`src/rtl/rr_request_arbiter.sv`:
```
// Round-robin request arbiter: registered one-hot grant, bounded hold time,
// and one idle cycle between successive owners.
module rr_request_arbiter #(
    parameter int NUM_REQ  = 4,
    parameter int MAX_HOLD = 8
) (
    input  logic                             clock,
    input  logic                             reset,
    input  logic [NUM_REQ-1:0]               request,
    output logic [NUM_REQ-1:0]               grant,
    output logic [$clog2(NUM_REQ)-1:0]       grant_id,
    output logic                             busy,
    output logic                             expired,
    output logic [$clog2(MAX_HOLD+1)-1:0]    hold_count
);

    localparam int ID_W  = $clog2(NUM_REQ);
    localparam int CNT_W = $clog2(MAX_HOLD + 1);

    typedef enum logic [1:0] {
        IDLE,
        GRANT,
        GAP
    } state_t;

    state_t             state;
    state_t             state_n;
    logic [NUM_REQ-1:0] grant_n;
    logic [ID_W-1:0]    id_n;
    logic [ID_W-1:0]    last;
    logic [ID_W-1:0]    last_n;
    logic [ID_W-1:0]    win;
    logic [ID_W-1:0]    cand;
    logic               found;
    logic [CNT_W-1:0]   hold_n;
    logic               expired_n;
    int unsigned        idx;

    // Scan upward from the slot after the previous owner, wrapping once.
    always_comb begin
        win   = '0;
        cand  = '0;
        found = 1'b0;
        idx   = 0;
        for (int unsigned i = 1; i <= NUM_REQ; i++) begin
            idx  = (32'(last) + i) % NUM_REQ;
            cand = ID_W'(idx);
            if (!found && request[cand]) begin
                found = 1'b1;
                win   = cand;
            end
        end
    end

    always_comb begin
        state_n   = state;
        grant_n   = grant;
        id_n      = grant_id;
        last_n    = last;
        hold_n    = hold_count;
        expired_n = 1'b0;
        case (state)
            GRANT: begin
                // Release wins over timeout when both happen on the same edge.
                if (!request[grant_id]) begin
                    state_n = GAP;
                    grant_n = '0;
                    hold_n  = '0;
                end else if (hold_count == CNT_W'(MAX_HOLD)) begin
                    state_n   = GAP;
                    grant_n   = '0;
                    hold_n    = '0;
                    expired_n = 1'b1;
                end else begin
                    hold_n = hold_count + CNT_W'(1);
                end
            end
            default: begin
                state_n = IDLE;
                grant_n = '0;
                hold_n  = '0;
                if (found) begin
                    state_n      = GRANT;
                    grant_n[win] = 1'b1;
                    id_n         = win;
                    last_n       = win;
                    hold_n       = CNT_W'(1);
                end
            end
        endcase
    end

    always_ff @(posedge clock or posedge reset) begin
        if (reset) begin
            state      <= IDLE;
            grant      <= '0;
            grant_id   <= '0;
            last       <= ID_W'(NUM_REQ - 1);
            hold_count <= '0;
            busy       <= 1'b0;
            expired    <= 1'b0;
        end else begin
            state      <= state_n;
            grant      <= grant_n;
            grant_id   <= id_n;
            last       <= last_n;
            hold_count <= hold_n;
            busy       <= |grant_n;
            expired    <= expired_n;
        end
    end

endmodule

```
`config.mk`:
```
export PLATFORM = ihp-sg13g2
export DESIGN_NAME = rr_request_arbiter
export DESIGN_NICKNAME = d
export VERILOG_FILES = /design/src/rtl/rr_request_arbiter.sv
export SDC_FILE = /design/constraint.sdc
export NUM_CORES = 1
export LEC_CHECK = 0
export ABC_AREA = 1
export BUFFER_PORTS_ARGS = -buffer_cell sg13g2_buf_1
export CAP_MARGIN = 25
export CORE_AREA = 17 17 80 83
export DETAILED_ROUTE_END_ITERATION = 6
export DIE_AREA = 0 0 97 100
export PLACE_DENSITY_LB_ADDON = 0.05
export SKIP_LAST_GASP = 1
export SLEW_MARGIN = 20
export SYNTH_ARGS = -nofsm -noshare
export SYNTH_HDL_FRONTEND = slang
export SYNTH_SLANG_ARGS = --single-unit
```
`constraint.sdc`:
```
create_clock -name clock -period 1.3 [get_ports clock]
set_clock_uncertainty 0.2 [all_clocks]
set_input_delay 0.26 -clock clock [delete_from_list [all_inputs] [get_ports clock]]
set_output_delay 0.26 -clock clock [all_outputs]
set_load 0.01 [all_outputs]
```
After elaboration in Yosys (flattened, before gate mapping) --
Index checks and enable logic that the tools add are counted.
Storage, ports and cells: flip-flop bits (word level) 16, input bits 6, output and inout port bits 12, logic and storage cells 67
Operators by class: $add $sub $neg 5, magnitude comparators 7, equality and inequality tests 3, mux-type cells 35, bitwise operators 1, reduce and logical (&&, ||, !) cells 9
Operators by type and width (count):
- 2-to-1 mux 4 bit | 7
- less-than comparator 2 x 3 -> 1 bit (second input constant) | 6
- 2-to-1 mux 1 bit | 15
- 2-to-1 mux 2 bit | 7
- binary-select mux 1 bit (select 2 bit) | 5
- adder 2 x 1 -> 2 bit (second input constant) | 2
- adder 2 bit (second input constant) | 2
- adder 4 x 1 -> 4 bit (second input constant) | 1
- == test 4 bit (second input constant) | 1
- logical AND 1 bit | 4
- OR reduction 4 bit | 1
- logical NOT 1 bit | 3
- != test 3 bit (second input constant) | 1
- demux 1 bit (select 2 bit) | 1
- == test 2 x 1 -> 1 bit (second input constant) | 1
- greater-or-equal comparator 2 x 1 -> 1 bit (second input constant) | 1
- AND reduction 2 bit | 1
- NOT 1 bit | 1

Logic depth before layout (Yosys ltp) --
Gate-level depths: netlist of the first run.
depth in word-level cells 20, mapped depth 13, depth with buffers taken out 13

Least setup slack after synthesis of the first run --
OpenSTA, ideal clock, no wires.
path kind reg2reg, from reg last[0], to reg busy, data arrival time 1.030 ns, data required time 0.981 ns, path slack -0.049 ns, cell stages (with the launch flop) 12, path buffers 1, cells stage by stage dfrbpq_1 -> buf_16 -> nand2_2 -> nand2_2 -> nor2_2 -> inv_2 -> o21ai_1 -> inv_2 -> nand3_1 -> nand2_2 -> nor2_2 -> nand2_2
Between the ends: cells in the longest elaborated chain, start to end 20
RTL lines:
- from (decl) | RTL line 30 | logic [ID_W-1:0] last;
- from (signal assigned) | RTL line 98 | last <= ID_W'(NUM_REQ - 1);
- from (signal assigned) | RTL line 106 | last <= last_n;
- adder 2 x 1 -> 2 bit | RTL line 46 | idx = (32'(last) + i) % NUM_REQ;
- binary-select mux 1 bit (select 2 bit) | RTL line 48 | if (!found && request[cand]) begin
- 2-to-1 mux 1 bit (implied by the code) | RTL line 48
- 2-to-1 mux 1 bit | RTL line 48
- logical NOT 1 bit | RTL line 48
- logical AND 1 bit | RTL line 48
- 2-to-1 mux 1 bit | RTL line 48
- logical NOT 1 bit | RTL line 48
- [... 5 more ...]
- less-than comparator 2 x 3 -> 1 bit (implied by the code) / greater-or-equal comparator 2 x 1 -> 1 bit (equally long branches) | RTL line 84 | grant_n[win] = 1'b1;
- logical AND 1 bit (implied by the code) | RTL line 84
- 2-to-1 mux 1 bit (implied by the code) | RTL line 84
- demux 1 bit (select 2 bit) | RTL line 84
- 2-to-1 mux 4 bit * | RTL line 82 | if (found) begin
- 2-to-1 mux 4 bit * | RTL line 62 | case (state)
- named net grant_n[0] | RTL line 28 | logic [NUM_REQ-1:0] grant_n;
- OR reduction 4 bit * | RTL line 108 | busy <= |grant_n;
- to (signal assigned) | RTL line 108
- to (decl) | RTL line 12 | output logic busy,
The timed path passes the listed nets; every way through them passes the cells marked *. The select of a mux whose other input is x is not followed. A chain may end at the register's enable or synchronous reset.

Worst setup path in the final report of the first run --
from reg last[0], to reg grant_id[0]
Between the ends: cells in the longest elaborated chain, start to end 14
RTL lines:
- adder 2 x 1 -> 2 bit | RTL line 46
- binary-select mux 1 bit (select 2 bit) | RTL line 48
- 2-to-1 mux 1 bit (implied by the code) | RTL line 48
- 2-to-1 mux 1 bit | RTL line 48
- logical NOT 1 bit | RTL line 48
- logical AND 1 bit | RTL line 48
- 2-to-1 mux 1 bit | RTL line 48
- logical NOT 1 bit | RTL line 48
- logical AND 1 bit | RTL line 48
- 2-to-1 mux 1 bit | RTL line 48
- logical NOT 1 bit | RTL line 48
- logical AND 1 bit | RTL line 48
- 2-to-1 mux 1 bit | RTL line 48
- AND reduction 2 bit (no source line)
- to (signal assigned) | RTL line 105 | grant_id <= id_n;
- to (decl) | RTL line 11 | output logic [$clog2(NUM_REQ)-1:0] grant_id,
Parallel ways exist; a longest one is shown, timed or not. The select of a mux whose other input is x is not followed.

==> summary.md, run 1 <==
| Metric | Value |
|---|---|
| Synth Flop Type | `dfrbpq_1` |
| Slew headroom | `about 93%` |
| Initial antenna violation count | `0` |
| Chip Width | `just under 100 µm` |
| Post-synthesis compound-gate area fraction | `~6.6%` |
| Net Sw Frac | `37.3%` |
| Post-DP HPWL | `2410 µm` |
| Status | `complete, but fails checks` |
| Min-Delay Path Class | `reg -> reg` |
| Final-report hold violation count | `0` |
| Fin area | `0.00229 mm²` |
| Site Rows | `16` |
| Vias in the first global route | `roughly 940` |
| Most frequent cells in the layout | `buf_1 (45), nand2_2 (25), nand2_1 (19), dfrbpq_1 (15)` |
| TNS Setup | `-0.479 ns` |
| Yosys top cell area share | `45.8%` |
| Vias per cell | `between 5 and 6` |
| Total Wirelength | `between 3000 and 4000 µm` |
| Util after Layout | `60.7%` |
| Initial Util | `roughly 45%` |
| Core area | `0.00377 mm²` |
| Mapped Cells | `126` |
| Placed instance area | `between 0.0015 and 0.002 mm²` |
| RSZ-0062 raised after global routing | `true` |
| Setup ws final | `-0.103 ns` |
| Cts hold-fix bufs | `0` |
| Tapcell count | `0` |
| Multiplexer area fraction after synthesis | `0%` |
| PortBufs | `17` |
| Htree depth | `2` |
| Synth cell types | `19` |
| Hold_ws | `0.120 ns` |
| Fraction of layout cells with a size suffix above 1 | `31.7%` |
| Sequential power share | `37.9%` |
| Post-synthesis simple-gate area fraction | `37.6%` |
| Clock share of power | `7.7%` |
| Register cell area after layout | `786 µm²` |
| Overflow after GRT | `0` |
| Combinational cell fraction of total power | `54.4%` |
| Failing checks | `setup timing` |
| Global-route wire length before repair | `5230 µm` |
| Netlist Area Pre-Place | `0.00171 mm²` |
| Routability cong. | `0.458` |
| Drt wl/cell | `18.6 µm` |
| Final setup vio count | `10` |
| Syn Area/Cell | `about 14 µm²` |
| Max FO, Critical Path | `4` |
| Most common cell after layout, fill and taps aside | `buf_1` |
| Syn Nets | `132` |
| Antenna Cells | `0` |
| Inserted Clock Buffers | `5` |
| Max VDD drop | `between 20 and 25 mV` |
| Multi-input logic area | `925 µm²` |
| Worst-margin pin slew | `0.169 ns` |
| Clk sink count | `16` |
| Clock Latency Late Sink | `0.17 ns` |
| Worst Path Required | `1.15 ns` |
| Root buffer cell | `buf_2` |
| Flops & latches, synth | `16` |
| CTS tree | `built` |
| Top Ports | `18` |
| P&R area growth vs syn | `33.8%` |
| DRC Markers | `0` |
| FMAX | `713 MHz` |
| Top post-synthesis cells by area | `dfrbpq_1 (46%), nand2_1 (16%), nor2_1 (7.6%)` |
| Die ar. | `0.00970 mm²` |
| Drt first pass iters | `4` |
| Final Cycle Share | `108%` |
| Cell internal pwr | `1.71 mW` |
| Max-slew violations | `0` |
| Place WS | `-0.214 ns` |
| Clock slew at reported path FFs | `0.06 ns` |
| Post-synthesis xor/xnor area fraction | `~2.5%` |
| Detail Route Antenna Nets | `0` |
| GRT Total Usage | `4.99%` |
| Layout Nets | `188` |
| Sequential area share after synthesis | `45.8%` |
| Cell Pwr Density | `1190 mW/mm²` |
| WS Path Type | `reg -> reg` |
| Critical path endpoint category | `flip-flop` |
| Initial DRC Count | `76` |
| Height of the die | `100 µm` |
| Number of synthesis warnings | `1` |
| MaxCap Viol Count | `0` |
| Final min period | `approximately 1.4 ns` |
| Critical path arrival | `~1.3 ns` |
| Bufs on Longest Clock Path | `2` |
| Largest family of logic cells by synthesized area | `simple AND/OR/NAND/NOR gates` |
| Startpoint Class | `flip-flop` |
| Switching pwr | `a little over 1 mW` |
| Filler instances | `226` |
| Leak Pwr | `between 100 and 150 nW` |
| Leading area contributor after synthesis | `dfrbpq_1` |
| Largest net degree at the start of global routing | `8` |
| DR vias | `approximately 930` |
| Max-fanout violation count | `0` |
-- power groups by stage --
stage,Clock [mW],Sequential [mW],Combinational [mW]
2_1_floorplan,0,1.05,0.748
3_3_place_gp,0,1.04,1.09
3_5_place_dp,0,1.04,1.10
4_1_cts,0.214,1.03,1.27
5_1_grt,0.238,1.05,1.66
6_report,0.210,1.03,1.48
-- critical path, stage by stage (launching register included) --
cell and delay (ns):
dfrbpq_2 0.22, buf_8 0.09, nand2_2 0.03, nand2_2 0.07
nor2_2 0.12, buf_1 0.10, inv_2 0.03, o21ai_1 0.13
inv_2 0.06, buf_4 0.08, buf_8 0.07, nor2_2 0.05
a21oi_2 0.03
-- flip-flops by register name, indices dropped and copies added (netlist names) --
name	cells
grant	4
hold_count	4
grant_id	2
last	2
state	2
busy	1
expired	1
-- what timing repair did --
action | in CTS | in global routing
gates cloned | 0 | 0
setup buffers | 4 | 7
pin swaps | 14 | 9
resized for setup | 19 | 17
setup endpoints to repair | 11 | 12
hold endpoints to repair | 0 | 0
-- per-stage QoR --
stage,power [mW],std cells
after global routing,2.95,183
after global placement,2.13,165
after detailed placement,2.14,165
after floorplan,1.80,126
after CTS,2.51,176
final,2.73,183
-- per-layer routing --
metal	GRT usage (%)	wire (µm)
Metal5	0	5
Metal2	12.0	1810
Metal3	8.47	1500
Metal4	0	91
-- logic make-up (layout without fill, tap and decap cells) --
| group | after synthesis | count (layout) |
|---|---|---|
| AO/OA/AOI/OAI | 12 | 12 |
| XOR/XNOR | 3 | 3 |
| buffers and inverters | 15 | 72 |
| flip-flops | 16 | 16 |
| AND/OR/NAND/NOR | 80 | 80 |
-- cells in the mapped netlist (all sizes together) (2+ instances only) --
cell	instances
nand2b	2
nand2	44
nand3	6
a21oi	4
nor2	20
inv	14
dfrbpq	16
xnor2	2
nor2b	3
o21ai	7
nor3	4
-- path summary, 6_finish.rpt --
| kind | from | slack (ns) | to | cells after the start |
|---|---|---|---|---|
| worst max register to register | last[0]$_DFFE_PP1P_ | -0.10 | grant_id[0]$_DFFE_PP0P_ | 12 |
| max in group asynchronous | reset | 0.46 | grant[1]$_DFF_PP0_ | 3 |
| worst min register to register | hold_count[0]$_DFF_PP0_ | 0.12 | hold_count[0]$_DFF_PP0_ | 1 |
| worst min-delay path | hold_count[0]$_DFF_PP0_ | 0.12 | hold_count[0]$_DFF_PP0_ | 1 |
| min in group asynchronous | reset | 0.20 | hold_count[0]$_DFF_PP0_ | 2 |
| worst max-delay path | last[0]$_DFFE_PP1P_ | -0.10 | grant_id[0]$_DFFE_PP0P_ | 12 |
-- cell type report --
type	count	share of cell area, %
Inverter	14	3.72
Timing Repair Buffer	50	18.6
Sequential cell	16	34.3
Multi-Input combinational cell	95	40.4
Clock buffer	8	2.93
Note: power is estimated with default switching activity, not from simulation.
==> run 2, diff against run 1 <==
RECOVER_POWER = 50   (was not set)
==> run 2 against run 1 <==
Against the previous run: maximum frequency hardly changed; flip-flop and latch count unchanged; the flow still finishes with violations (setup timing); first-iteration DRC count down 16%; critical endpoint unchanged; cell count is the same; sequential power is essentially flat.
==> summary.md, run 2 (synthesis gave the netlist of run 1 again) <==
| Metric | Value |
|---|---|
| Status | `complete, but fails checks (unchanged)` |
| Failing checks | `setup timing (unchanged)` |
| Slowest stage delay, CP | `0.22 ns (about the same)` |
| Critical path arrival | `1.26 ns (about the same)` |
| Drt first pass iters | `4 (unchanged)` |
| CP bufs+invs | `6 (unchanged)` |
| Final min period | `1.40 ns (about the same)` |
| WS Path Type | `reg -> reg (unchanged)` |
| CTS tree | `built (unchanged)` |
| Vias in the first global route | `944 (unchanged)` |
| RSZ-0062 raised after global routing | `true (unchanged)` |
| PortBufs | `17 (unchanged)` |
| Drt wl/cell | `18.6 µm (about the same)` |
| Clk sink count | `16 (unchanged)` |
| Initial antenna violation count | `0 (unchanged)` |
| Bufs on Longest Clock Path | `2 (unchanged)` |
| Cell Pwr Density | `1190 mW/mm² (about the same)` |
| Pwr Total | `2.73 mW (about the same)` |
| Startpoint Class | `flip-flop (unchanged)` |
| Fraction of layout cells with a size suffix above 1 | `31.1% (was 31.7%)` |
| Vias per cell | `5.08 (unchanged)` |
| Final Cycle Share | `108% (about the same)` |
| Clock slew at reported path FFs | `0.06 ns (about the same)` |
| P&R area growth vs syn | `33.7% (was 33.8%)` |
| Worst-margin pin slew | `0.169 ns (about the same)` |
| Final-report hold violation count | `0 (unchanged)` |
| Leak Pwr | `102 nW (about the same)` |
| Slew headroom | `93.3% (about the same)` |
| Crit path cell chain | `buf_8, nand2_2, nand2_2, nor2_2, buf_1, inv_2, o21ai_1, inv_2, buf_4, buf_8, nor2_2, a21oi_2 (unchanged)` |
| Placed instance area | `0.00199 mm² (unchanged)` |
| Routability cong. | `0.458 (unchanged)` |
| Final setup vio count | `10 (unchanged)` |
| Core area | `0.00377 mm² (unchanged)` |
| Tapcell count | `0 (unchanged)` |
| Initial DRC Count | `64 (was 76)` |
| Root buffer cell | `buf_2 (unchanged)` |
| Biggest regs | `grant x4, hold_count x4 (unchanged)` |
| Detail Route Antenna Nets | `0 (unchanged)` |
| Top Ports | `18 (unchanged)` |
| Height of the die | `100 µm (unchanged)` |
| Htree depth | `2 (unchanged)` |
| Inserted Clock Buffers | `5 (unchanged)` |
| Overflow after GRT | `0 (unchanged)` |
| Initial Util | `45.3% (unchanged)` |
| Min-Delay Path Class | `reg -> reg (unchanged)` |
| Worst Path Required | `1.15 ns (about the same)` |
| Chip Width | `97 µm (unchanged)` |
| Cts hold-fix bufs | `0 (unchanged)` |
| Hold_ws | `0.120 ns (about the same)` |
| Most common cell after layout, fill and taps aside | `buf_1 (unchanged)` |
| Setup ws final | `-0.103 ns (about the same)` |
| Max VDD drop | `20.6 mV (about the same)` |
| Max FO, Critical Path | `4 (unchanged)` |
| FMAX | `713 MHz (about the same)` |
| Most frequent cells in the layout | `buf_1 (46), nand2_2 (25), nand2_1 (19), dfrbpq_1 (15) (was buf_1 (45), nand2_2 (25), nand2_1 (19), dfrbpq_1 (15))` |
| CP max-delay cell | `dfrbpq_2 (unchanged)` |
| Worst path top cell family by delay | `buffers and inverters (unchanged)` |
| Layout Nets | `188 (unchanged)` |
| Fin area | `0.00229 mm² (about the same)` |
| Clock Latency Late Sink | `0.17 ns (about the same)` |
| DR vias | `929 (unchanged)` |
| Post-DP HPWL | `2410 µm (unchanged)` |
| Critical path endpoint category | `flip-flop (unchanged)` |
| Max-fanout violation count | `0 (unchanged)` |
| GRT Total Usage | `4.99% (unchanged)` |
| Max-slew violations | `0 (unchanged)` |
| Global-route wire length before repair | `5230 µm (unchanged)` |
| Antenna Cells | `0 (unchanged)` |
| Total Wirelength | `3410 µm (about the same)` |
| Filler instances | `225 (was 226)` |
| DRC Markers | `0 (unchanged)` |
| MaxCap Viol Count | `0 (unchanged)` |
| Die ar. | `0.00970 mm² (unchanged)` |
| Largest net degree at the start of global routing | `8 (unchanged)` |
| Site Rows | `16 (unchanged)` |
## run 2: final timing paths
check / depth (start not counted) / to / slack [ns] / start
max: 12 / grant_id[0]$_DFFE_PP0P_ / -0.10 / last[0]$_DFFE_PP1P_
min: 1 / hold_count[0]$_DFF_PP0_ / 0.12 / hold_count[0]$_DFF_PP0_
max reg2reg: 12 / grant_id[0]$_DFFE_PP0P_ / -0.10 / last[0]$_DFFE_PP1P_
min reg2reg: 1 / hold_count[0]$_DFF_PP0_ / 0.12 / hold_count[0]$_DFF_PP0_
max in group asynchronous: 3 / grant[1]$_DFF_PP0_ / 0.46 / reset
min in group asynchronous: 2 / hold_count[0]$_DFF_PP0_ / 0.19 / reset
## run 2: worst reg2reg max path: cells and delay by family (launching register included)
kind / cells / stage delay [ns]
buffers and inverters: 6 / 0.43
and+or+nand+nor: 4 / 0.27
DFF: 1 / 0.22
AOI/OAI and AO/OA: 2 / 0.16
## run 2: cell type report
| cell class | count | area, µm² | area share, % |
|---|---|---|---|
| clock buffer | 8 | 67.1 | 2.93 |
| inverter | 14 | 85.3 | 3.73 |
| sequential | 16 | 786 | 34.3 |
| multi-input combinational | 95 | 925 | 40.4 |
| timing repair buffer | 50 | 425 | 18.6 |
## run 2: where the power goes
group / total (mW) / switching (mW) / internal, mW
clock network: 0.210 / 0.108 / 0.102
logic: 1.48 / 0.827 / 0.657
registers: 1.03 / 0.0832 / 0.949
total: 2.73 / 1.02 / 1.71
## run 2: what timing repair did
| item | in CTS | in global routing |
|---|---|---|
| gates resized for setup | 19 | 17 |
| setup endpoints to repair | 11 | 12 |
| pin swaps | 14 | 9 |
| setup buffers | 4 | 7 |
## run 2: metal layers
| metal | vias to the layer above | wire length, µm | track usage (%) |
|---|---|---|---|
| Metal1 | 516 | - | - |
| Metal2 | 391 | 1820 | 12.0 |
| Metal3 | 20 | 1490 | 8.47 |
| Metal4 | 2 | 91 | 0 |
| Metal5 | - | 5 | 0 |
## run 2: stage by stage
stage	instances	TNS, ns	utilization [%]	setup WS (ns)
6_report	183	-0.480	60.6	-0.103
5_1_grt	183	-1.50	60.6	-0.192
4_1_cts	176	-0.247	57.1	-0.0673
3_5_place_dp	165	-1.29	52.7	-0.214
3_3_place_gp	165	-1.13	52.7	-0.176
2_1_floorplan	126	-0.00565	-	-0.00565
==> run 3, diff against run 2 <==
MAX_ROUTING_LAYER = Metal4   (was not set)
==> run 3 against run 2 <==
Against the previous run: the flow still finishes with violations (setup timing); sequential power about the same; critical endpoint unchanged; core utilization did not move; sequential share of layout area stayed put; non-clock buffer count unchanged; die area is the same; cell count is the same; count of clock-buffer cells in the layout unchanged.
==> summary.md, run 3 (synthesis gave the netlist of run 1 again) <==
| Metric | Value |
|---|---|
| Status | `complete, but fails checks (unchanged)` |
| Failing checks | `setup timing (unchanged)` |
| GRT Total Usage | `7.00% (was 4.99%)` |
| Largest net degree at the start of global routing | `8 (unchanged)` |
| Bufs on Longest Clock Path | `2 (unchanged)` |
| PortBufs | `17 (unchanged)` |
| Max-fanout violation count | `0 (unchanged)` |
| Crit path cell chain | `buf_8, nand2_2, nand2_2, nor2_2, buf_1, inv_2, o21ai_1, inv_2, buf_4, buf_8, nor2_2, a21oi_2 (unchanged)` |
| Pwr Total | `2.73 mW (about the same)` |
| Biggest regs | `grant x4, hold_count x4 (unchanged)` |
| Antenna Cells | `0 (unchanged)` |
| DR vias | `943 (was 929)` |
| Global-route wire length before repair | `5230 µm (unchanged)` |
| Setup ws final | `-0.101 ns (was -0.103 ns)` |
| Worst-margin pin slew | `0.172 ns (was 0.169 ns)` |
| CP max-delay cell | `dfrbpq_2 (unchanged)` |
| Final-report hold violation count | `0 (unchanged)` |
| FMAX | `714 MHz (was 713 MHz)` |
| RSZ-0062 raised after global routing | `true (unchanged)` |
| Vias per cell | `5.15 (was 5.08)` |
| Worst Path Required | `1.16 ns (was 1.15 ns)` |
| Fraction of layout cells with a size suffix above 1 | `31.1% (unchanged)` |
| Total Wirelength | `3420 µm (was 3410 µm)` |
| Drt first pass iters | `4 (unchanged)` |
| Root buffer cell | `buf_2 (unchanged)` |
| Chip Width | `97 µm (unchanged)` |
| Max-slew violations | `0 (unchanged)` |
| CP startpoint | `last[0]$_DFFE_PP1P_ (unchanged)` |
| Die ar. | `0.00970 mm² (unchanged)` |
| Final Cycle Share | `108% (about the same)` |
| CTS tree | `built (unchanged)` |
| Max FO, Critical Path | `4 (unchanged)` |
| Reg2reg end | `grant_id[0]$_DFFE_PP0P_ (unchanged)` |
| Critical path endpoint category | `flip-flop (unchanged)` |
| Crit Reg-Reg Startpoint | `last[0]$_DFFE_PP1P_ (unchanged)` |
| Final setup vio count | `11 (was 10)` |
| Initial DRC Count | `45 (was 64)` |
| DRC Markers | `0 (unchanged)` |
| Layout Nets | `188 (unchanged)` |
| Final min period | `1.40 ns (about the same)` |
| Worst hold path depth | `1 (unchanged)` |
| Most common cell after layout, fill and taps aside | `buf_1 (unchanged)` |
| Height of the die | `100 µm (unchanged)` |
| Site Rows | `16 (unchanged)` |
| CP bufs+invs | `6 (unchanged)` |
| Detail Route Antenna Nets | `0 (unchanged)` |
| Initial Util | `45.3% (unchanged)` |
| Cell Pwr Density | `1190 mW/mm² (about the same)` |
| Routability cong. | `0.569 (was 0.458)` |
| Critical path arrival | `1.26 ns (about the same)` |
| P&R area growth vs syn | `33.7% (unchanged)` |
| Util after Layout | `60.6% (unchanged)` |
| Worst Hold End | `hold_count[0]$_DFF_PP0_ (unchanged)` |
| Post-DP HPWL | `2410 µm (unchanged)` |
| Worst Reg-to-Reg Cells | `12 (unchanged)` |
| TNS Setup | `-0.491 ns (was -0.480 ns)` |
| Startpoint Class | `flip-flop (unchanged)` |
| Core area | `0.00377 mm² (unchanged)` |
| Leak Pwr | `102 nW (unchanged)` |
| WS Path Type | `reg -> reg (unchanged)` |
| Htree depth | `2 (unchanged)` |
| Reg2Reg Setup Slack | `-0.10 ns (about the same)` |
| Initial antenna violation count | `0 (unchanged)` |
| Hold Crit Start | `hold_count[0]$_DFF_PP0_ (unchanged)` |
| Worst path top cell family by delay | `buffers and inverters (unchanged)` |
| Overflow after GRT | `0 (unchanged)` |
| Drt wl/cell | `18.7 µm (was 18.6 µm)` |
| Clock Latency Late Sink | `0.17 ns (about the same)` |
| Slowest stage delay, CP | `0.22 ns (about the same)` |
| Inserted Clock Buffers | `5 (unchanged)` |
| MaxCap Viol Count | `0 (unchanged)` |
| Top Ports | `18 (unchanged)` |
| Min-Delay Path Class | `reg -> reg (unchanged)` |
| Most frequent cells in the layout | `buf_1 (46), nand2_2 (25), nand2_1 (19), dfrbpq_1 (15) (unchanged)` |
| Vias in the first global route | `952 (was 944)` |
| Filler instances | `225 (unchanged)` |
| Slew headroom | `93.1% (was 93.3%)` |
| Max VDD drop | `20.6 mV (about the same)` |
| Tapcell count | `0 (unchanged)` |
| Clock slew at reported path FFs | `0.06 ns (about the same)` |
| Clk sink count | `16 (unchanged)` |
[run 3: area by class of cell]
| class | count | area (µm²) | share of cell area, % |
|---|---|---|---|
| Clock buffer | 8 | 67.1 | 2.93 |
| Inverter | 14 | 85.3 | 3.73 |
| Multi-Input combinational cell | 95 | 925 | 40.4 |
| Sequential cell | 16 | 786 | 34.3 |
| Timing Repair Buffer | 50 | 425 | 18.6 |
[run 3: power breakdown]
group	switching (mW)	total [mW]	internal [mW]
Sequential	0.0834	1.03	0.949
Clock	0.109	0.211	0.102
Combinational	0.832	1.49	0.657
[run 3: what timing repair did]
item,4_1_cts,5_1_grt
setup buffers,4,7
cloned,0,0
endpoints found under the setup margin,11,12
hold buffers,0,0
resized for setup,19,17
pin swaps,14,9
[run 3: worst max-delay path by stage]
stage               depth (start not counted)  slack, ns                       to
floorplan                                  11     -0.006           busy$_DFF_PP0_
global placement                           14      -0.18           busy$_DFF_PP0_
detailed placement                         14      -0.21           busy$_DFF_PP0_
CTS                                        11      -0.07           busy$_DFF_PP0_
global route                               11      -0.19           busy$_DFF_PP0_
finish                                     12      -0.10  grant_id[0]$_DFFE_PP0P_
[run 3: routing by layer]
| layer | part of all wire, % | wire (µm) | global-route usage [%] |
|---|---|---|---|
| Metal2 | 52 | 1790 | 11.9 |
| Metal3 | 44 | 1520 | 8.47 |
| Metal4 | 3.1 | 106 | 0 |
| Metal5 | 0 | 0 | - |
[run 3: through the flow]
stage | setup WS, ns | area, µm² | instances | hold slack [ns]
6_report | -0.101 | 2290 | 183 | 0.120
5_1_grt | -0.189 | 2290 | 183 | 0.140
4_1_cts | -0.0673 | 2150 | 176 | 0.121
3_5_place_dp | -0.214 | 1990 | 165 | 0.103
3_3_place_gp | -0.176 | 1990 | 165 | 0.102
2_1_floorplan | -0.00565 | 1720 | 126 | 0.114
